The PDK used here is ASAP7 with modified .lib files: the timing, capacitance and power values were changed, while the .lef, .gds and wire RC files are unchanged. All results below are for the modified .lib, and differ from what the original PDK gives.

===== src/rtl/switch_event_pkg.sv =====
// Shared constants for the push-switch event controller: bus offsets, event
// codes and STATUS register layout.
package switch_event_pkg;

  localparam int SW_IO_BIT = 23;

  localparam logic [2:0] SW_DATA_OFS = 3'b001;
  localparam logic [2:0] SW_STAT_OFS = 3'b010;

  typedef enum logic [1:0] {
    SW_CODE_NONE = 2'b00,
    SW_CODE_SW0  = 2'b01,
    SW_CODE_SW1  = 2'b10,
    SW_CODE_SW2  = 2'b11
  } sw_code_e;

  localparam int STAT_CNT_LSB = 0;
  localparam int STAT_CNT_W   = 5;
  localparam int STAT_OVF_BIT = 8;

  // Switch index 0..2 maps to code 1..3.
  function automatic sw_code_e sw_code_of(input logic [1:0] idx);
    return sw_code_e'(idx + 2'd1);
  endfunction

endpackage


===== src/rtl/switch_debounce.sv =====
// One switch channel: 2-flop synchronizer, tick-sampled debounce counter and
// stable level, with a single-cycle rise indication aligned to the flip.
module switch_debounce
  import switch_event_pkg::*;
#(
  parameter int DB_TICKS = 8
) (
  input  logic clk,
  input  logic clr,
  input  logic tick_en,
  input  logic sw_in,
  output logic stable,
  output logic rise
);

  logic       sync1_q, sync1_d;
  logic       sync2_q, sync2_d;
  logic       stable_q, stable_d;
  logic [7:0] cnt_q, cnt_d;

  always_comb begin
    sync1_d  = sw_in;
    sync2_d  = sync1_q;
    stable_d = stable_q;
    cnt_d    = cnt_q;
    if (tick_en) begin
      if (sync2_q == stable_q) begin
        cnt_d = '0;
      end else if (cnt_q == 8'(DB_TICKS - 1)) begin
        stable_d = ~stable_q;
        cnt_d    = '0;
      end else begin
        cnt_d = cnt_q + 8'd1;
      end
    end
  end

  always_ff @(posedge clk) begin
    if (clr) begin
      sync1_q  <= 1'b0;
      sync2_q  <= 1'b0;
      stable_q <= 1'b0;
      cnt_q    <= '0;
    end else begin
      sync1_q  <= sync1_d;
      sync2_q  <= sync2_d;
      stable_q <= stable_d;
      cnt_q    <= cnt_d;
    end
  end

  // Rise is combinational so the press registers on the same edge as the flip.
  assign stable = stable_q;
  assign rise   = stable_d & ~stable_q;

endmodule


===== src/rtl/switch_event_ctrl.sv =====
// Memory-mapped push-switch controller: debounces three switches, encodes
// presses and queues the codes in a FIFO read through DATA/STATUS registers.
module switch_event_ctrl
  import switch_event_pkg::*;
#(
  parameter int DEPTH    = 4,
  parameter int DB_TICKS = 8
) (
  input  logic        clk,
  input  logic        clr,
  input  logic        tick_en,
  input  logic        rd_en,
  input  logic [31:0] addr,
  input  logic [2:0]  switches,
  output logic [31:0] rd_data,
  output logic        irq,
  output logic        overflow
);

  localparam int AW = $clog2(DEPTH);
  localparam int CW = AW + 1;

  logic [2:0] stable_w;
  logic [2:0] rise_w;

  for (genvar i = 0; i < 3; i++) begin : g_db
    switch_debounce #(.DB_TICKS(DB_TICKS)) u_db (
      .clk     (clk),
      .clr     (clr),
      .tick_en (tick_en),
      .sw_in   (switches[i]),
      .stable  (stable_w[i]),
      .rise    (rise_w[i])
    );
  end

  logic [2:0]    pending_q, pending_d;
  logic [1:0]    mem_q [DEPTH];
  logic [1:0]    mem_d [DEPTH];
  logic [AW-1:0] wr_ptr_q, wr_ptr_d;
  logic [AW-1:0] rd_ptr_q, rd_ptr_d;
  logic [CW-1:0] count_q, count_d;
  logic [31:0]   rd_data_q, rd_data_d;
  logic          irq_q, irq_d;
  logic          overflow_q, overflow_d;

  logic     push_valid, push_ok, drop, pop;
  logic     access, data_rd, stat_rd;
  logic     fifo_full, fifo_empty;
  logic [2:0] clr_mask;
  sw_code_e push_code;

  always_comb begin
    push_valid = |pending_q;
    push_code  = SW_CODE_NONE;
    clr_mask   = 3'b000;
    if (pending_q[0]) begin
      push_code = sw_code_of(2'd0);
      clr_mask  = 3'b001;
    end else if (pending_q[1]) begin
      push_code = sw_code_of(2'd1);
      clr_mask  = 3'b010;
    end else if (pending_q[2]) begin
      push_code = sw_code_of(2'd2);
      clr_mask  = 3'b100;
    end

    access     = rd_en & addr[SW_IO_BIT];
    data_rd    = access && (addr[2:0] == SW_DATA_OFS);
    stat_rd    = access && (addr[2:0] == SW_STAT_OFS);
    fifo_full  = (count_q == CW'(DEPTH));
    fifo_empty = (count_q == '0);

    // A full FIFO still accepts the push when a pop frees a slot this cycle.
    pop     = data_rd & ~fifo_empty;
    push_ok = push_valid & (~fifo_full | pop);
    drop    = push_valid & fifo_full & ~pop;

    pending_d = (pending_q & ~clr_mask) | rise_w;

    mem_d = mem_q;
    if (push_ok) mem_d[wr_ptr_q] = push_code;
    wr_ptr_d = push_ok ? wr_ptr_q + AW'(1) : wr_ptr_q;
    rd_ptr_d = pop ? rd_ptr_q + AW'(1) : rd_ptr_q;
    count_d  = count_q + CW'(push_ok) - CW'(pop);

    rd_data_d = rd_data_q;
    if (data_rd) begin
      rd_data_d = pop ? {30'd0, mem_q[rd_ptr_q]} : 32'd0;
    end else if (stat_rd) begin
      rd_data_d = 32'd0;
      rd_data_d[STAT_OVF_BIT] = overflow_q;
      rd_data_d[STAT_CNT_LSB +: STAT_CNT_W] = STAT_CNT_W'(count_q);
    end

    overflow_d = drop | (overflow_q & ~stat_rd);
    irq_d      = ~fifo_empty;
  end

  always_ff @(posedge clk) begin
    if (clr) begin
      pending_q  <= '0;
      mem_q      <= '{default: '0};
      wr_ptr_q   <= '0;
      rd_ptr_q   <= '0;
      count_q    <= '0;
      rd_data_q  <= '0;
      irq_q      <= 1'b0;
      overflow_q <= 1'b0;
    end else begin
      pending_q  <= pending_d;
      mem_q      <= mem_d;
      wr_ptr_q   <= wr_ptr_d;
      rd_ptr_q   <= rd_ptr_d;
      count_q    <= count_d;
      rd_data_q  <= rd_data_d;
      irq_q      <= irq_d;
      overflow_q <= overflow_d;
    end
  end

  assign rd_data  = rd_data_q;
  assign irq      = irq_q;
  assign overflow = overflow_q;

endmodule


===== config.mk =====
export PLATFORM = asap7
export DESIGN_NAME = switch_event_ctrl
export DESIGN_NICKNAME = d
export VERILOG_FILES = /design/src/rtl/switch_event_pkg.sv /design/src/rtl/switch_debounce.sv /design/src/rtl/switch_event_ctrl.sv
export SDC_FILE = /design/constraint.sdc
export NUM_CORES = 1
export LEC_CHECK = 0
export ABC_CLOCK_PERIOD_IN_PS = 220
export BC_NLDM_LIB_FILES = /design/modified/asap7sc7p5t_AO_RVT_FF_nldm_211120.lib /design/modified/asap7sc7p5t_INVBUF_RVT_FF_nldm_220122.lib /design/modified/asap7sc7p5t_OA_RVT_FF_nldm_211120.lib /design/modified/asap7sc7p5t_SIMPLE_RVT_FF_nldm_211120.lib /design/modified/asap7sc7p5t_SEQ_RVT_FF_nldm_220123.lib
export CELL_PAD_IN_SITES_DETAIL_PLACEMENT = 0
export CELL_PAD_IN_SITES_GLOBAL_PLACEMENT = 1
export CORE_MARGIN = 2
export CORE_UTILIZATION = 39
export CORNER = BC
export CTS_BUF_LIST = BUFx8_ASAP7_75t_R
export CTS_CLUSTER_SIZE = 20
export DETAILED_ROUTE_END_ITERATION = 12
export DONT_BUFFER_PORTS = 1
export GPL_ROUTABILITY_DRIVEN = 0
export PLACE_DENSITY_LB_ADDON = 0.1
export SLEW_MARGIN = 20
export SYNTH_ARGS = -nofsm -noshare
export SYNTH_HDL_FRONTEND = slang
export SYNTH_SLANG_ARGS = --single-unit

===== constraint.sdc =====
# times in ps, capacitances in fF
create_clock -name clk -period 220 [get_ports clk]
set_input_delay 11 -clock clk [delete_from_list [all_inputs] [get_ports clk]]
set_output_delay 11 -clock clk [all_outputs]
set_load 0.5 [all_outputs]

===== asap7_excerpts/config.mk =====
# Some lines of asap7/config.mk
# A value set with ?= is a default, which the design's own settings replace.
export DONT_USE_CELLS          = *x1p*_ASAP7* *xp*_ASAP7*
export DONT_USE_CELLS          += SDF* ICG*
export IO_PLACER_H             ?= M4
export IO_PLACER_V             ?= M5
export MIN_ROUTING_LAYER       ?= M2
export MIN_CLK_ROUTING_LAYER   ?= M4
export MAX_ROUTING_LAYER       ?= M7

===== asap7_excerpts/tech.lef =====
# Some lines of asap7/lef/asap7_tech_1x_201209.lef
LAYER M2
  TYPE ROUTING ;
  DIRECTION HORIZONTAL ;
  WIDTH 0.018 ;
  PITCH 0.045 0.036 ;
END M2
LAYER M3
  TYPE ROUTING ;
  DIRECTION VERTICAL ;
  PITCH 0.036 ;
  WIDTH 0.018 ;
END M3
LAYER M4
  TYPE ROUTING ;
  DIRECTION HORIZONTAL ;
  PITCH 0.048 ;
  WIDTH 0.024 ;
END M4
LAYER M5
  TYPE ROUTING ;
  DIRECTION VERTICAL ;
  PITCH 0.048 ;
  WIDTH 0.024 ;
END M5
LAYER M6
  TYPE ROUTING ;
  DIRECTION HORIZONTAL ;
  PITCH 0.064 ;
  WIDTH 0.032 ;
END M6
LAYER M7
  TYPE ROUTING ;
  DIRECTION VERTICAL ;
  PITCH 0.064 ;
  WIDTH 0.032 ;
  TYPE ROUTING ;
  DIRECTION VERTICAL ;
END M7
# Some lines of asap7/lef/asap7sc7p5t_28_R_1x_220121a.lef
SITE asap7sc7p5t
  CLASS CORE ;
  SIZE 0.054 BY 0.270 ;
END asap7sc7p5t

===== asap7_excerpts/setRC.tcl =====
# Some lines of asap7/setRC.tcl
# kohm/um and fF/um, for estimates until the routed wires are extracted.
set_layer_rc -layer M2 -resistance 4.62311E-02 -capacitance 1.84542E-01
set_layer_rc -layer M3 -resistance 3.63251E-02 -capacitance 1.53955E-01
set_layer_rc -layer M4 -resistance 2.03083E-02 -capacitance 1.89434E-01
set_layer_rc -layer M5 -resistance 1.93005E-02 -capacitance 1.71593E-01
set_layer_rc -layer M6 -resistance 1.18619E-02 -capacitance 1.76146E-01
set_layer_rc -layer M7 -resistance 1.25311E-02 -capacitance 1.47030E-01
set_wire_rc -signal -resistance 3.23151E-02 -capacitance 1.73323E-01
set_wire_rc -clock -resistance 5.13971E-02 -capacitance 1.44549E-01

===== asap7_excerpts/modified/cells.lib =====
/* modified .lib: these are not the original PDK's values */
/* Excerpt of the modified library that the flow read. Cells: for some kinds of gate, the type with
   the most instances after synthesis of the first run. Some cells of the worst setup path after
   layout of the first run are included. Delay tables are given for some arcs of that path, cut to
   the rows and columns near its slews and loads. Where several tables fit an arc's edges, the
   slowest sets its delay; tables that set no delay on this path are left out. Further tables are
   examples, with their first few index points only. All files have the units and conditions of the
   first. Everything else is left out. */
/* /design/modified/asap7sc7p5t_AO_RVT_FF_nldm_211120.lib (modified) */
library (asap7sc7p5t_AO_RVT_FF_nldm_211120) {
  delay_model : table_lookup;
  capacitive_load_unit (1,ff);
  leakage_power_unit : "1pW";
  time_unit : "1ps";
  voltage_unit : "1V";
  nom_voltage : 0.77;
  lu_table_template (delay_template_7x7_x1) {
    variable_1 : input_net_transition;
    variable_2 : total_output_net_capacitance;
  }
  cell (AOI21x1_ASAP7_75t_R) {
    area : 0.11664;
    leakage_power () {
      value : 43.628;
    }
    pin (Y) {
      direction : output;
      function : "(!A1 * !B) + (!A2 * !B)";
      max_capacitance : 23.04;
      timing () {
        related_pin : "A1";
        timing_sense : negative_unate;
        timing_type : combinational;
        cell_rise (delay_template_7x7_x1) {
          index_1 ("5, 10");
          index_2 ("0.36, 0.72, 1.44");
          values ( \
            "4.53579, 5.32332, 6.82385", \
            "5.25035, 6.12584, 7.65236" \
          );
        }
      }
    }
    pin (A1) {
      direction : input;
      capacitance : 1.50015;
    }
    pin (A2) {
      direction : input;
      capacitance : 1.31862;
    }
    pin (B) {
      direction : input;
      capacitance : 1.50236;
    }
  }
}
/* /design/modified/asap7sc7p5t_INVBUF_RVT_FF_nldm_220122.lib (modified) */
library (asap7sc7p5t_INVBUF_RVT_FF_nldm_211120) {
  lu_table_template (delay_template_7x7_x1) {
    variable_1 : input_net_transition;
    variable_2 : total_output_net_capacitance;
  }
  power_lut_template (power_template_7x7_x1) {
    variable_1 : input_transition_time;
    variable_2 : total_output_net_capacitance;
  }
  cell (BUFx2_ASAP7_75t_R) {
    area : 0.0729;
    leakage_power () {
      value : 93.0671;
    }
    pin (Y) {
      direction : output;
      function : "A";
      max_capacitance : 92.16;
      timing () {
        related_pin : "A";
        timing_sense : positive_unate;
        timing_type : combinational;
        cell_rise (delay_template_7x7_x1) {
          index_1 ("5, 10");
          index_2 ("1.44, 2.88");
          values ( \
            "14.8863, 17.5691", \
            "16.675, 19.351" \
          );
        }
      }
      internal_power () {
        related_pin : "A";
        rise_power (power_template_7x7_x1) {
          index_1 ("5, 10, 20");
          index_2 ("1.44, 2.88, 5.76");
          values ( \
            "0.207282, 0.216742, 0.226782", \
            "0.201078, 0.209315, 0.218873", \
            "0.19581, 0.201565, 0.206684" \
          );
        }
      }
    }
    pin (A) {
      direction : input;
      capacitance : 0.69245;
    }
  }
  cell (INVx1_ASAP7_75t_R) {
    area : 0.04374;
    leakage_power () {
      value : 20.5482;
    }
    pin (Y) {
      direction : output;
      function : "!A";
      max_capacitance : 46.08;
      timing () {
        related_pin : "A";
        timing_sense : negative_unate;
        timing_type : combinational;
        cell_rise (delay_template_7x7_x1) {
          index_1 ("5, 10");
          index_2 ("0.72, 1.44, 2.88");
          values ( \
            "3.29476, 4.54755, 7.0007", \
            "4.23236, 5.61434, 8.05645" \
          );
        }
      }
    }
    pin (A) {
      direction : input;
      capacitance : 0.772599;
    }
  }
}
/* /design/modified/asap7sc7p5t_OA_RVT_FF_nldm_211120.lib (modified) */
library (asap7sc7p5t_OA_RVT_FF_nldm_211120) {
  lu_table_template (delay_template_7x7_x1) {
    variable_1 : input_net_transition;
    variable_2 : total_output_net_capacitance;
  }
  power_lut_template (power_template_7x7_x1) {
    variable_1 : input_transition_time;
    variable_2 : total_output_net_capacitance;
  }
  cell (OAI21x1_ASAP7_75t_R) {
    area : 0.11664;
    leakage_power () {
      value : 72.3439;
    }
    pin (Y) {
      direction : output;
      function : "(!A1 * !A2) + (!B)";
      max_capacitance : 46.08;
      timing () {
        related_pin : "A1";
        timing_sense : negative_unate;
        timing_type : combinational;
        cell_rise (delay_template_7x7_x1) {
          index_1 ("5, 10, 20");
          index_2 ("0.72, 1.44, 2.88");
          values ( \
            "4.87942, 6.10563, 8.47808", \
            "5.84289, 7.04986, 9.42957", \
            "7.45082, 8.94368, 11.4928" \
          );
        }
      }
      internal_power () {
        related_pin : "B";
        when : "(!A1 * A2)";
        rise_power (power_template_7x7_x1) {
          index_1 ("5, 10, 20");
          index_2 ("0.72, 1.44, 2.88");
          values ( \
            "0.376598, 0.38388, 0.394008", \
            "0.367874, 0.372268, 0.381552", \
            "0.367978, 0.371313, 0.374787" \
          );
        }
      }
    }
    pin (A1) {
      direction : input;
      capacitance : 1.36313;
    }
    pin (A2) {
      direction : input;
      capacitance : 1.18681;
    }
    pin (B) {
      direction : input;
      capacitance : 1.51678;
    }
  }
}
/* /design/modified/asap7sc7p5t_SIMPLE_RVT_FF_nldm_211120.lib (modified) */
library (asap7sc7p5t_SIMPLE_RVT_FF_nldm_250407) {
  lu_table_template (delay_template_7x7) {
    variable_1 : input_net_transition;
    variable_2 : total_output_net_capacitance;
  }
  cell (AND2x2_ASAP7_75t_R) {
    area : 0.08748;
    pin (Y) {
      direction : output;
      function : "(A * B)";
      max_capacitance : 92.16;
      timing () {
        related_pin : "B";
        timing_sense : positive_unate;
        timing_type : combinational;
        cell_rise (delay_template_7x7) {
          index_1 ("5, 10, 20");
          index_2 ("1.44, 2.88");
          values ( \
            "11.351, 13.3099", \
            "12.4858, 14.4362", \
            "14.5657, 16.5151" \
          );
        }
      }
    }
    pin (A) {
      direction : input;
      capacitance : 0.63339;
    }
    pin (B) {
      direction : input;
      capacitance : 0.646252;
    }
  }
  cell (AND3x1_ASAP7_75t_R) {
    area : 0.08748;
    cell_leakage_power : 76.0891;
    leakage_power () {
      value : 76.0891;
    }
    pin (Y) {
      direction : output;
      function : "(A * B * C)";
      max_capacitance : 46.08;
    }
    pin (A) {
      direction : input;
      capacitance : 0.731721;
    }
    pin (B) {
      direction : input;
      capacitance : 0.685941;
    }
    pin (C) {
      direction : input;
      capacitance : 0.722867;
    }
  }
  cell (FAx1_ASAP7_75t_R) {
    area : 0.20412;
    cell_leakage_power : 81.4408;
    leakage_power () {
      value : 81.4408;
    }
    pin (CON) {
      direction : output;
      function : "(!A * !B) + (!A * !CI) + (!B * !CI)";
      max_capacitance : 46.08;
      timing () {
        related_pin : "CI";
        timing_sense : negative_unate;
        timing_type : combinational;
        when : "(!A * B)";
        cell_rise (delay_template_7x7) {
          index_1 ("5, 10, 20");
          index_2 ("0.72, 1.44");
          values ( \
            "12.5316, 16.142", \
            "13.8572, 17.491", \
            "16.7232, 20.3407" \
          );
        }
      }
    }
    pin (SN) {
      direction : output;
      function : "(A * B * !CI) + (A * !B * CI) + (!A * B * CI) + (!A * !B * !CI)";
      max_capacitance : 46.08;
    }
    pin (A) {
      direction : input;
      capacitance : 2.30891;
    }
    pin (B) {
      direction : input;
      capacitance : 2.53344;
    }
    pin (CI) {
      direction : input;
      capacitance : 1.86596;
    }
  }
  cell (NAND2x1_ASAP7_75t_R) {
    area : 0.08748;
    cell_leakage_power : 67.9112;
    leakage_power () {
      value : 67.9112;
    }
    pin (Y) {
      direction : output;
      function : "(!A) + (!B)";
      max_capacitance : 46.08;
      timing () {
        related_pin : "A";
        timing_sense : negative_unate;
        timing_type : combinational;
        cell_rise (delay_template_7x7) {
          index_1 ("5, 10");
          index_2 ("0.72, 1.44");
          values ( \
            "5.73866, 7.22033", \
            "6.95155, 8.44207" \
          );
        }
      }
    }
    pin (A) {
      direction : input;
      capacitance : 1.13293;
    }
    pin (B) {
      direction : input;
      capacitance : 1.13458;
    }
  }
  cell (NOR2x1_ASAP7_75t_R) {
    area : 0.08748;
    cell_leakage_power : 28.4412;
    leakage_power () {
      value : 28.4412;
    }
    pin (Y) {
      direction : output;
      function : "(!A * !B)";
      max_capacitance : 46.08;
      timing () {
        related_pin : "A";
        timing_sense : negative_unate;
        timing_type : combinational;
        cell_rise (delay_template_7x7) {
          index_1 ("5, 10");
          index_2 ("0.72, 1.44");
          values ( \
            "5.90341, 7.54702", \
            "6.96379, 8.65986" \
          );
        }
      }
    }
    pin (A) {
      direction : input;
      capacitance : 1.14391;
    }
    pin (B) {
      direction : input;
      capacitance : 1.1594;
    }
  }
  cell (OR2x2_ASAP7_75t_R) {
    area : 0.08748;
    pin (Y) {
      direction : output;
      function : "(A) + (B)";
      max_capacitance : 92.16;
      timing () {
        related_pin : "B";
        timing_sense : positive_unate;
        timing_type : combinational;
        cell_fall (delay_template_7x7) {
          index_1 ("5, 10");
          index_2 ("1.44, 2.88, 5.76");
          values ( \
            "15.0893, 17.3652, 21.1799", \
            "16.4756, 18.7556, 22.5682" \
          );
        }
      }
    }
    pin (A) {
      direction : input;
      capacitance : 0.57986;
    }
    pin (B) {
      direction : input;
      capacitance : 0.577762;
    }
  }
  cell (OR3x1_ASAP7_75t_R) {
    area : 0.08748;
    cell_leakage_power : 85.1838;
    leakage_power () {
      value : 85.1838;
    }
    pin (Y) {
      direction : output;
      function : "(A) + (B) + (C)";
      max_capacitance : 46.08;
    }
    pin (A) {
      direction : input;
      capacitance : 0.660232;
    }
    pin (B) {
      direction : input;
      capacitance : 0.619319;
    }
    pin (C) {
      direction : input;
      capacitance : 0.652731;
    }
  }
  cell (TIELOx1_ASAP7_75t_R) {
    area : 0.04374;
    cell_leakage_power : 1.36621;
    leakage_power () {
      value : 1.36621;
    }
    pin (L) {
      direction : output;
      function : "0";
    }
  }
  cell (XNOR2x2_ASAP7_75t_R) {
    area : 0.16038;
    cell_leakage_power : 129.667;
    leakage_power () {
      value : 129.667;
    }
    pin (Y) {
      direction : output;
      function : "(A * B) + (!A * !B)";
      max_capacitance : 92.16;
      timing () {
        related_pin : "B";
        timing_sense : non_unate;
        timing_type : combinational;
        cell_rise (delay_template_7x7) {
          index_1 ("5, 10");
          index_2 ("1.44, 2.88, 5.76");
          values ( \
            "21.7, 24.1322, 28.4786", \
            "23.2704, 25.6951, 30.0467" \
          );
        }
      }
      timing () {
        related_pin : "B";
        timing_sense : negative_unate;
        timing_type : combinational;
        when : "!A";
        cell_fall (delay_template_7x7) {
          index_1 ("5, 10, 20, 40, 80");
          index_2 ("1.44, 2.88");
          values ( \
            "26.2792, 29.0555", \
            "27.5633, 30.3342", \
            "29.6073, 32.3796", \
            "32.4352, 35.182", \
            "36.3938, 39.1198" \
          );
        }
      }
    }
    pin (A) {
      direction : input;
      capacitance : 1.22293;
    }
    pin (B) {
      direction : input;
      capacitance : 1.1462;
    }
  }
}
/* /design/modified/asap7sc7p5t_SEQ_RVT_FF_nldm_220123.lib (modified) */
library (asap7sc7p5t_SEQ_RVT_FF_nldm_220123) {
  lu_table_template (delay_template_7x7) {
    variable_1 : input_net_transition;
    variable_2 : total_output_net_capacitance;
  }
  power_lut_template (passive_power_template_7x1) {
    variable_1 : input_transition_time;
  }
  cell (DFFHQNx1_ASAP7_75t_R) {
    area : 0.2916;
    leakage_power () {
      value : 152.205;
    }
    pin (QN) {
      direction : output;
      function : "IQN";
      max_capacitance : 46.08;
      timing () {
        related_pin : "CLK";
        timing_sense : non_unate;
        timing_type : rising_edge;
        cell_rise (delay_template_7x7) {
          index_1 ("5, 10, 20");
          index_2 ("1.44, 2.88, 5.76");
          values ( \
            "33.7484, 38.7049, 47.001", \
            "35.1436, 40.1057, 48.4205", \
            "37.5147, 42.4703, 50.7678" \
          );
        }
      }
    }
    pin (CLK) {
      direction : input;
      capacitance : 0.558551;
      internal_power () {
        when : "(!D * !QN)";
        fall_power (passive_power_template_7x1) {
          index_1 ("5, 10, 20");
          values ( \
            "0.430663, 0.427187, 0.424093" \
          );
        }
      }
    }
    pin (D) {
      direction : input;
      capacitance : 0.664844;
    }
    ff (IQN,IQNN) {
      clocked_on : "CLK";
      next_state : "!D";
    }
  }
}

(results with the modified .lib)
* The excerpt's cells in the synthesized netlist of the first run
** Instances and area
- DFFHQNx1 :: count 57, area of all instances 16.621 µm²
- BUFx2 :: count 36, area of all instances 2.624 µm²
- INVx1 :: count 34, area of all instances 1.487 µm²
- AND3x1 :: count 22, area of all instances 1.925 µm²
- OAI21x1 :: count 19, area of all instances 2.216 µm²
- NOR2x1 :: count 18, area of all instances 1.575 µm²
- NAND2x1 :: count 17, area of all instances 1.487 µm²
- OR3x1 :: count 16, area of all instances 1.400 µm²
- AND2x2 :: count 12, area of all instances 1.050 µm²
- XNOR2x2 :: count 8, area of all instances 1.283 µm²
- AOI21x1 :: count 7, area of all instances 0.816 µm²
- OR2x2 :: count 5, area of all instances 0.437 µm²
- FAx1 :: count 1, area of all instances 0.204 µm²
- TIELOx1 :: count 1, area of all instances 0.044 µm²
- types not in the excerpt (19) :: count 64, area of all instances 7.567 µm²
- total :: count 317, area of all instances 40.737 µm²

* Worst setup path after layout of the first run, arc by arc
With extracted wires. A load is pins plus wire; the timer also models wire resistance, so a delay can differ from the table's value at that load.
** Launch
- Path kind :: reg2reg
- Clock arrival at the launching flip-flop :: 46.9 ps
** Arc by arc
- DFFHQNx1 :: arc CLK -> QN, edges rise -> rise, input wire delay 0.0 ps, slew at the input 12.1 ps, fanout 2, load capacitance 1.77 fF, arc delay 36.7 ps, arrival at the output 83.6 ps
- AND3x1 :: arc B -> Y, edges rise -> rise, input wire delay 0.1 ps, slew at the input 17.7 ps, fanout 2, load capacitance 2.21 fF, arc delay 18.7 ps, arrival at the output 102.5 ps
- XNOR2x2 :: arc B -> Y, edges rise -> fall, input wire delay 0.3 ps, slew at the input 14.1 ps, fanout 2, load capacitance 1.39 fF, arc delay 28.3 ps, arrival at the output 131.0 ps
- OR2x2 :: arc B -> Y, edges fall -> fall, input wire delay 0.1 ps, slew at the input 9.0 ps, fanout 1, load capacitance 1.95 fF, arc delay 16.9 ps, arrival at the output 148.0 ps
- FAx1 :: arc CI -> CON, edges fall -> rise, input wire delay 0.1 ps, slew at the input 8.8 ps, fanout 1, load capacitance 1.20 fF, arc delay 15.9 ps, arrival at the output 164.1 ps
- XNOR2x2 :: arc B -> Y, edges rise -> fall, input wire delay 0.1 ps, slew at the input 27.6 ps, fanout 1, load capacitance 1.10 fF, arc delay 30.0 ps, arrival at the output 194.2 ps
- XNOR2x2 :: arc B -> Y, edges fall -> rise, input wire delay 0.1 ps, slew at the input 8.3 ps, fanout 1, load capacitance 0.66 fF, arc delay 21.4 ps, arrival at the output 215.7 ps
- AND2x2 :: arc B -> Y, edges rise -> rise, input wire delay 0.0 ps, slew at the input 7.2 ps, fanout 1, load capacitance 0.71 fF, arc delay 10.8 ps, arrival at the output 226.5 ps
** End of the path
- Data arrival time :: 226.6 ps
- Data required time :: 260.4 ps
- Setup slack :: 33.9 ps

(results with the modified .lib)
==> results of run 1 <==
## per-stage QoR
stage	instances	cell area, µm²	hold slack [ps]	setup WS [ps]	util
2_1_floorplan	344	41.92	11.50	11.49	-
4_1_cts	427	45.58	0.1627	33.50	0.4494
3_3_place_gp	390	41.98	11.63	30.00	0.4139
5_1_grt	427	45.58	1.450	29.80	0.4494
3_5_place_dp	390	41.98	11.68	30.12	0.4139
6_report	427	45.58	2.002	33.86	0.4494
## synth_stat cells (4+ instances only)
cell | n | share of area
AND2x2 | 12 | 0.026
AND3x1 | 22 | 0.047
AND4x1 | 4 | 0.010
AO21x1 | 7 | 0.015
AOI21x1 | 7 | 0.020
BUFx2 | 36 | 0.064
DFFHQNx1 | 57 | 0.41
INVx1 | 34 | 0.037
NAND2x1 | 17 | 0.037
NOR2x1 | 18 | 0.039
OA211x2 | 8 | 0.023
OA21x2 | 13 | 0.033
OAI21x1 | 19 | 0.054
OR2x2 | 5 | 0.011
OR3x1 | 16 | 0.034
OR4x1 | 7 | 0.018
XNOR2x2 | 8 | 0.031
XOR2x2 | 4 | 0.016
## worst max-delay path: cells and delay by family, from the launching register on
| kind | cells | cell delay (ps) |
|---|---|---|
| XOR/XNOR | 3 | 80 |
| adder cells (fa/ha/maj) | 1 | 16 |
| flip-flops | 1 | 37 |
| AND/OR/NAND/NOR | 3 | 46 |
## cell families after synthesis
kind of cell	share of synthesized area
adders and majority gates	0.005011
other	0.001074
DFF	0.4080
buffers and inverters	0.1092
and+or+nand+nor	0.2595
xor gates and xnor gates	0.04724
AOI/OAI and AO/OA	0.1700
## worst max path at each step
stage	depth (start not counted)	to	slack [ps]
after floorplan	7	count_q[2]	11
after global placement	7	count_q[2]	30
after detailed placement	7	count_q[2]	30
after global routing	7	count_q[2]	30
after CTS	7	count_q[2]	33
final	7	count_q[2]	34
## final cells by class
cell class	count	area, µm²	share of cell area
repair buffers	30	2.318	0.05086
tie cells	28	1.225	0.02687
clock inverters	6	0.3208	0.007038
flip-flops and latches	57	16.62	0.3647
well taps	74	2.158	0.04734
multi-input cells	187	19.62	0.4306
clock buffers	10	1.750	0.03839
inverters	35	1.560	0.03423
## state kept, by name, summed over array words and instances, names as in the netlist
register / count
wr_ptr_q: 2
g_db.u_db.sync1_q: 3
g_db.u_db.stable: 3
count_q: 3
g_db.u_db.sync2_q: 3
rd_ptr_q: 2
irq: 1
g_db.u_db.cnt_q: 24
pending_q: 3
mem_q: 8
overflow: 1
rd_data: 4
## per-layer routing
metal / track usage / share of wire / vias to the layer above
M7: 0 / 0 / -
M6: 0 / 0 / 0
M5: 0.01382 / 0.046 / 0
M4: 0.02382 / 0.078 / 35
M3: 0.08428 / 0.47 / 76
M2: 0.08468 / 0.40 / 1291
M1: - / - / 1072
## power by group
group          leakage [nW]  internal, mW  switching [mW]
combinational          15.8        0.0157          0.0234
sequential             9.47         0.234         0.00423
clock                  1.73         0.195           0.164
==> flow_summary.toml, run 1 <==
[cts]
clockRootBuffer = "BUFx8"
cts_num_sinks = 57
cts_hold_buf = 21
path_clk_slew_ps = 12
postCtsSetupBuffers = 0
cts_tree = "built"
post_cts_resized = 0
insertion_delay_ps = 48
numCtsBuffers = 9
cts-htree-levels = 3
cts_buffer_depth = 2

[global_route]
grt_max_degree = 24
grt_pass1_wl_um = 1097
grt_overflow = 0
grt_pass1_vias = 2353
grt_use_total = 0.04228

[worst_setup_path]
worstSetupStartpoint = "pending_q[0]"
cp_data_required_time_ps = 260
path_class = "flop to flop"
cp_cell_sequence = "AND3x1 -> XNOR2x2 -> OR2x2 -> FAx1 -> XNOR2x2 -> XNOR2x2 -> AND2x2"
worst_path_most_repeated_cell = "XNOR2x2"
worstRegToRegCells = 7
cp_slowest_cell = "DFFHQNx1"
crit_path_max_incr_delay_ps = 37
critPathMaxFanout = 2
worstReg2RegStart = "pending_q[0]"
crit_path_start_kind = "flop"
rrSetupSlack_ps = 34
cp-end-kind = "flop"
worstPathArrival_ps = 227
rr_endpoint = "count_q[2]"

[die]
rows = 37
die-area_um2 = 202.2
fp.dieH_um = 14.22
die_w_um = 14.22
coreArea_um2 = 101.4
io_pins = 73
start_util = 0.4017

[hold_path]
min_to = "count_q[0]"
hold_depth = 4
hold_start = "addr[1]"
hold_class = "input pin to flop"

[drt]
wl_m2_um = 271
drt-total-wl_um = 678
wl_per_cell_um = 1.588
drt_iter0_drc = 37
first_pass_iters = 3
wl_m4_um = 53
ant_nets = 0
wl_m3_um = 321
drc = 0
vias = 2474
vias_per_cell = 5.794

[place]
dp_hpwl_um = 488.4
portBuffers = 0

[power_and_ir_drop]
fin_total_pwr_mw = 0.6361
power.leakage_nw = 27.03
ir_drop_v = 0.004839
p_per_area_mw_per_mm2 = 13960

[finish]
syn_to_final_growth_pct = 11.88
final_common_cell = "DFFHQNx1"
antenna_cells = 0
drive_gt1_frac = 0.2833
final_cell_mix = "DFFHQNx1, INVx1, TIELOx1"
fill_cells = 549
layout.nets = 388

[timing]
period_needed_ps = 186.1
fmax_ghz = 5.372
hold_viol_final = 0
slew_headroom = 0.6282
tns_ps = 0
rsz0062_at_grt = "false"
fin_skew_ps = 2.176
setup_violations = 0
slew_viol_final = 0
finalCritPeriodShare = 0.8461
worst_pin_slew_ps = 119.0

[run_status]
outcome = "finished clean"

[yosys]
syn_inst = 317
ys_warn_count = 1
yosys_register_bits = 57
synth_area_um2 = 40.74
yosysSeqAreaShare = 0.4080
synthArstFlopShare = 0
synth.distinct_cells = 33
synthFlopType = "DFFHQNx1"
syn_area_per_cell_um2 = 0.1285

[job]
maxCapViolations = 0
No activity file was read; power rests on OpenSTA's default activity.
==> run 2, diff against run 1 <==
- ABC_CLOCK_PERIOD_IN_PS: 220 -> 170
- clock period: 220 -> 170 ps (I/O delays scaled with it)
(results with the modified .lib)
==> run 2 against run 1 <==
Net effect:
- the run now ends with negative setup slack unresolved
- global-route usage grew 0.38 points
- register-to-register slack lost 50 ps
- total power grew 30%
- cell area grew 6.0%
- sequential share of layout area shrank 1.9 points
- largest cell class unchanged
- die area is the same
- critical path type unchanged
- routed wire length grew 6.5%
- first-iteration DRC count grew 5.4%
- cell count grew 8.0%
==> flow_summary.toml, run 2 (synthesis gave the netlist of run 1 again) <==
[power_and_ir_drop]
fin_total_pwr_mw = 0.8297
p_int_mw = 0.5637
switching_share = 0.3206
p_sw_mw = 0.2660
power_frac_comb = 0.075
ir_drop_v = 0.007858
sequentialPowerShare = 0.369
power.leakage_nw = 30.18
p_per_area_mw_per_mm2 = 17170
power_frac_clock = 0.556

[finish]
fin_util = 0.4764
largest_reg_flops = 24
final_cell_mix = "DFFHQNx1, BUFx2, INVx1"
final_common_cell = "DFFHQNx1"
layout.nets = 422
antenna_cells = 0
fill_cells = 548
drive_gt1_frac = 0.3618
syn_to_final_growth_pct = 18.61
largest-register = "g_db.u_db.cnt_q"

[die]
rows = 37
die_w_um = 14.22
fp.dieH_um = 14.22
start_util = 0.4017
coreArea_um2 = 101.4
die-area_um2 = 202.2
io_pins = 73

[worst_setup_path]
critPathMaxFanout = 2
path_class = "flop to flop"
crit_path_start_kind = "flop"
rrSetupSlack_ps = -16
worstPathArrival_ps = 228
cp_data_required_time_ps = 212
cp-end-kind = "flop"

[timing]
rsz0062_at_grt = "true"
setup_violations = 1
fin_skew_ps = 2.506
finalCritPeriodShare = 1.096
hold_viol_final = 0
fmax_ghz = 5.365
slew_headroom = 0.6302
worst_pin_slew_ps = 118.4
period_needed_ps = 186.4
slew_viol_final = 0
worst_hold_slack_ps = 1.605
timing.final.ws_setup_ps = -16.38

[global_route]
grt_max_degree = 24
grt_overflow = 0
grt_pass1_wl_um = 1191
grt_pass1_vias = 2618
grt_use_total = 0.04608

[run_status]
outcome = "finished, violations left"
violations = "negative setup slack"

[cts]
numCtsBuffers = 9
cts_buffer_depth = 2
cts_num_sinks = 57
clockRootBuffer = "BUFx8"
path_clk_slew_ps = 13
cts_tree = "built"
cts-htree-levels = 3
insertion_delay_ps = 49
post_cts_resized = 0
postCtsSetupBuffers = 0

[hold_path]
hold_class = "input pin to flop"

[drt]
drt-total-wl_um = 722
wl_per_cell_um = 1.566
drc = 0
wl_m4_um = 48
wl_m2_um = 281
vias = 2670
drt_iter0_drc = 39
ant_nets = 0
first_pass_iters = 2
highest-signal-layer = "M5"
wl_m3_um = 361
vias_per_cell = 5.792

[place]
dp_hpwl_um = 505.6
place_ws_ps = -16.06
portBuffers = 0

[job]
maxCapViolations = 0
run 2: cell count changes in the layout (fill, tap and decap cells not counted), sizes merged:
cell  change
INV       +1
BUF      +33
run 2: final timing paths:
| kind | end | cells after the start | from |
|---|---|---|---|
| min | rd_ptr_q[0] | 5 | addr[23] |
| min reg2reg | mem_q[5] | 2 | mem_q[5] |
| max | count_q[2] | 7 | pending_q[2] |
| max reg2reg | count_q[2] | 7 | pending_q[2] |
run 2: per-stage QoR:
stage / cells / TNS, ps / area (µm²)
2_1_floorplan: 344 / -24.10 / 42.11
3_5_place_dp: 398 / -16.06 / 42.85
4_1_cts: 461 / -17.76 / 48.32
3_3_place_gp: 398 / -15.17 / 42.85
6_report: 461 / -16.38 / 48.32
5_1_grt: 461 / -20.08 / 48.32
run 2: layout make-up:
cell class | instances | area (µm²) | area share
multi-input combinational | 187 | 19.74 | 0.4086
tap | 74 | 2.158 | 0.04466
tie | 28 | 1.225 | 0.02535
clock inverter | 7 | 0.4666 | 0.009656
clock buffer | 9 | 1.575 | 0.03259
inverter | 35 | 1.560 | 0.03229
timing repair buffer | 64 | 4.913 | 0.1017
sequential | 57 | 16.68 | 0.3452
run 2: metal layers:
metal  GRT usage  up-vias
M5       0.01525        0
M7             0        -
M6             0        0
M1             -     1140
M4       0.02700       40
M2       0.08795     1405
M3       0.09455       85
run 2: critical path, cell delays in order, from the launching register on:
cell and delay [ps]:
DFFHQNx2 40, AND3x4 17, XNOR2x2 27, OR2x2 17, FAx1 16, XNOR2x2 30
XNOR2x2 21, AND2x2 11
run 2: timing repair:
action                                 4_1_cts  5_1_grt
pin swaps                                    1        1
endpoints found under the hold margin       57        0
hold buffers                                47        0
setup endpoints to repair                    1        1
run 2: power groups by stage:
| stage | Combinational, mW | Sequential, mW | Clock [mW] |
|---|---|---|---|
| global route | 0.0671 | 0.306 | 0.488 |
| CTS | 0.0618 | 0.306 | 0.472 |
| floorplan | 0.0535 | 0.317 | 0 |
| detailed placement | 0.0386 | 0.316 | 0 |
| global placement | 0.0386 | 0.316 | 0 |
| finish | 0.0624 | 0.306 | 0.461 |
==> run 3, diff against run 2 <==
- SYNTH_HIERARCHICAL: default -> 1
- SYNTH_MINIMUM_KEEP_SIZE: default -> 0
(results with the modified .lib)
==> run 3 against run 2 <==
Net effect:
- the flow still finishes with violations (negative setup slack)
- sequential cell count did not move
- global-route usage is 0.20 points higher
- combinational power is 11% higher
- maximum frequency increased by 0.10%
- register-to-register slack barely moved
- setup slack better by 0.19 ps
- total power increased by 3.7%
- cell count rose by 6.1%
- clock skew down 0.069 ps
- routed wire length grew 6.4%
- sequential power barely moved
- core utilization increased by 1.0 points
- critical path type unchanged
- critical endpoint unchanged
==> flow_summary.toml, run 3 <==
[drt]
vias_per_cell = 5.779
wl_m2_um = 310
drt-total-wl_um = 768
wl_m4_um = 61
first_pass_iters = 2
wl_m3_um = 373
ant_nets = 0
wl_per_cell_um = 1.571
drt_iter0_drc = 82
highest-signal-layer = "M5"
vias = 2826
drc = 0

[timing]
slew_viol_final = 0
hold_viol_final = 0
worst_hold_slack_ps = 2.607
setup_violations = 1
finalCritPeriodShare = 1.095
timing.final.ws_setup_ps = -16.19
rsz0062_at_grt = "true"
worst_pin_slew_ps = 109.8
fin_skew_ps = 2.437
fmax_ghz = 5.371
period_needed_ps = 186.2
slew_headroom = 0.6568

[yosys]
yosys.area.top_type = "DFFHQNx1"
ys_warn_count = 35
synth_commonest_cells = "DFFHQNx1, INVx1, BUFx2"
yosys-top-cells-area = "DFFHQNx1, OAI21x1, BUFx2"
synth_area_um2 = 42.72
synth_top_cell_area_share = 0.3891
yosys_register_bits = 57
yosysMostFrequentCell = "DFFHQNx1"
synthAdderAreaFrac = 0.004778
syn_inst = 324
synth_comb_area_leader = "simple AND/OR/NAND/NOR gates"
synthFlopType = "DFFHQNx1"
synth_compound_area_frac = 0.1823
yosys.area_share.simple = 0.2635
synth.distinct_cells = 39
synthArstFlopShare = 0
syn_area_per_cell_um2 = 0.1318
yosysSeqAreaShare = 0.3891
yosys.area_share.xor_xnor = 0.05392

[finish]
instances_no_fill = 489
drive_gt1_frac = 0.4358
antenna_cells = 0
syn_to_final_growth_pct = 21.16
final_common_cell = "BUFx2"
largest-register = "g_db.u_db/cnt_q"
largest_reg_flops = 24
fill_cells = 610
layout.nets = 448
final_cell_mix = "BUFx2, DFFHQNx1, INVx1"

[global_route]
grt_overflow = 0
grt_max_degree = 22
grt_pass1_vias = 2898
grt_use_total = 0.04812
grt_pass1_wl_um = 1319

[place]
dp_hpwl_um = 531.5
dp.cells = 408
portBuffers = 0

[worst_setup_path]
worstPathArrival_ps = 228
worstRegToRegCells = 7
critPathMaxFanout = 2
cp_data_required_time_ps = 212
path_class = "flop to flop"
cp-end-kind = "flop"
crit_path_start_kind = "flop"

[power_and_ir_drop]
p_per_area_mw_per_mm2 = 16620
p_sw_mw = 0.2722
p_int_mw = 0.5882
power_frac_comb = 0.080
ir_drop_v = 0.01178
power_frac_clock = 0.561
sequentialPowerShare = 0.359
power.leakage_nw = 33.79
switching_share = 0.3164

[hold_path]
hold_depth = 4
hold_class = "input pin to flop"

[die]
die_w_um = 14.47
fp.dieH_um = 14.47
start_util = 0.4016
rows = 38
coreArea_um2 = 106.4
io_pins = 73
die-area_um2 = 209.2

[cts]
numCtsBuffers = 9
clockRootBuffer = "BUFx8"
cts_num_sinks = 57
post_cts_resized = 0
path_clk_slew_ps = 13
cts-htree-levels = 3
cts_buffer_depth = 2
insertion_delay_ps = 49
cts_tree = "built"

[run_status]
outcome = "finished, violations left"
violations = "negative setup slack"

[job]
maxCapViolations = 0
-- run 3: kinds of logic (layout without fill, tap and decap cells) --
kind of cell | count (synthesis) | after routing
adder cells (fa/ha/maj) | 1 | 1
flip-flops | 57 | 57
buffers and inverters | 72 | 134
AO/OA/AOI/OAI | 67 | 67
AND/OR/NAND/NOR | 112 | 112
XOR/XNOR | 14 | 14
other | 1 | 28
-- run 3: final cells by class --
type / count / area, µm² / share of cell area
clock buffers: 10 / 1.750 / 0.03380
well taps: 76 / 2.216 / 0.04282
inverters: 36 / 1.575 / 0.03042
repair buffers: 82 / 6.240 / 0.1206
flip-flops and latches: 57 / 16.64 / 0.3214
multi-input cells: 194 / 21.72 / 0.4197
tie cells: 28 / 1.225 / 0.02366
clock inverters: 6 / 0.3937 / 0.007606
-- run 3: layer usage --
metal  vias to the layer above  GRT usage
M1                        1196          -
M2                        1523    0.09451
M3                          78    0.09569
M4                          29    0.03026
M5                           0    0.01491
M6                           0          0
M7                           -          0
-- run 3: what timing repair did --
item	in CTS	in global routing
hold endpoints to repair	57	0
setup buffers	1	0
hold buffers	64	0
cloned	0	0
setup endpoints to repair	1	1
-- run 3: critical path, stage by stage (launching register included) --
cell and delay, ps:
DFFHQNx1 39, AND3x4 18, XNOR2x2 27, OR2x2 17
FAx1 16, XNOR2x2 30, XNOR2x2 21, AND2x2 11
-- run 3: per-stage QoR --
step                worst slack (ps)  power, mW  utilization  cell area (µm²)  setup TNS (ps)
global placement              -19.19     0.3551       0.4217            44.86          -19.19
global route                  -20.01     0.8920       0.4866            51.76          -20.01
finish                        -16.19     0.8605       0.4866            51.76          -16.19
detailed placement            -20.79     0.3551       0.4217            44.86          -20.79
floorplan                     -21.75     0.3672            -            44.09          -21.75
CTS                           -16.23     0.8688       0.4866            51.76          -16.23
-- run 3: power by group through the flow --
| stage | Sequential, mW | Clock [mW] | Combinational, mW |
|---|---|---|---|
| 2_1_floorplan | 0.318 | 0 | 0.0487 |
| 3_3_place_gp | 0.318 | 0 | 0.0366 |
| 3_5_place_dp | 0.318 | 0 | 0.0367 |
| 4_1_cts | 0.309 | 0.491 | 0.0684 |
| 5_1_grt | 0.309 | 0.509 | 0.0743 |
| 6_report | 0.309 | 0.483 | 0.0690 |
-- run 3: path summary, 6_finish.rpt --
check / end / from / slack (ps)
max: count_q[2] / pending_q[0] / -16
min: mem_q[7] / rd_en / 3
min reg2reg: mem_q[5] / mem_q[5] / 37
max reg2reg: count_q[2] / pending_q[0] / -16
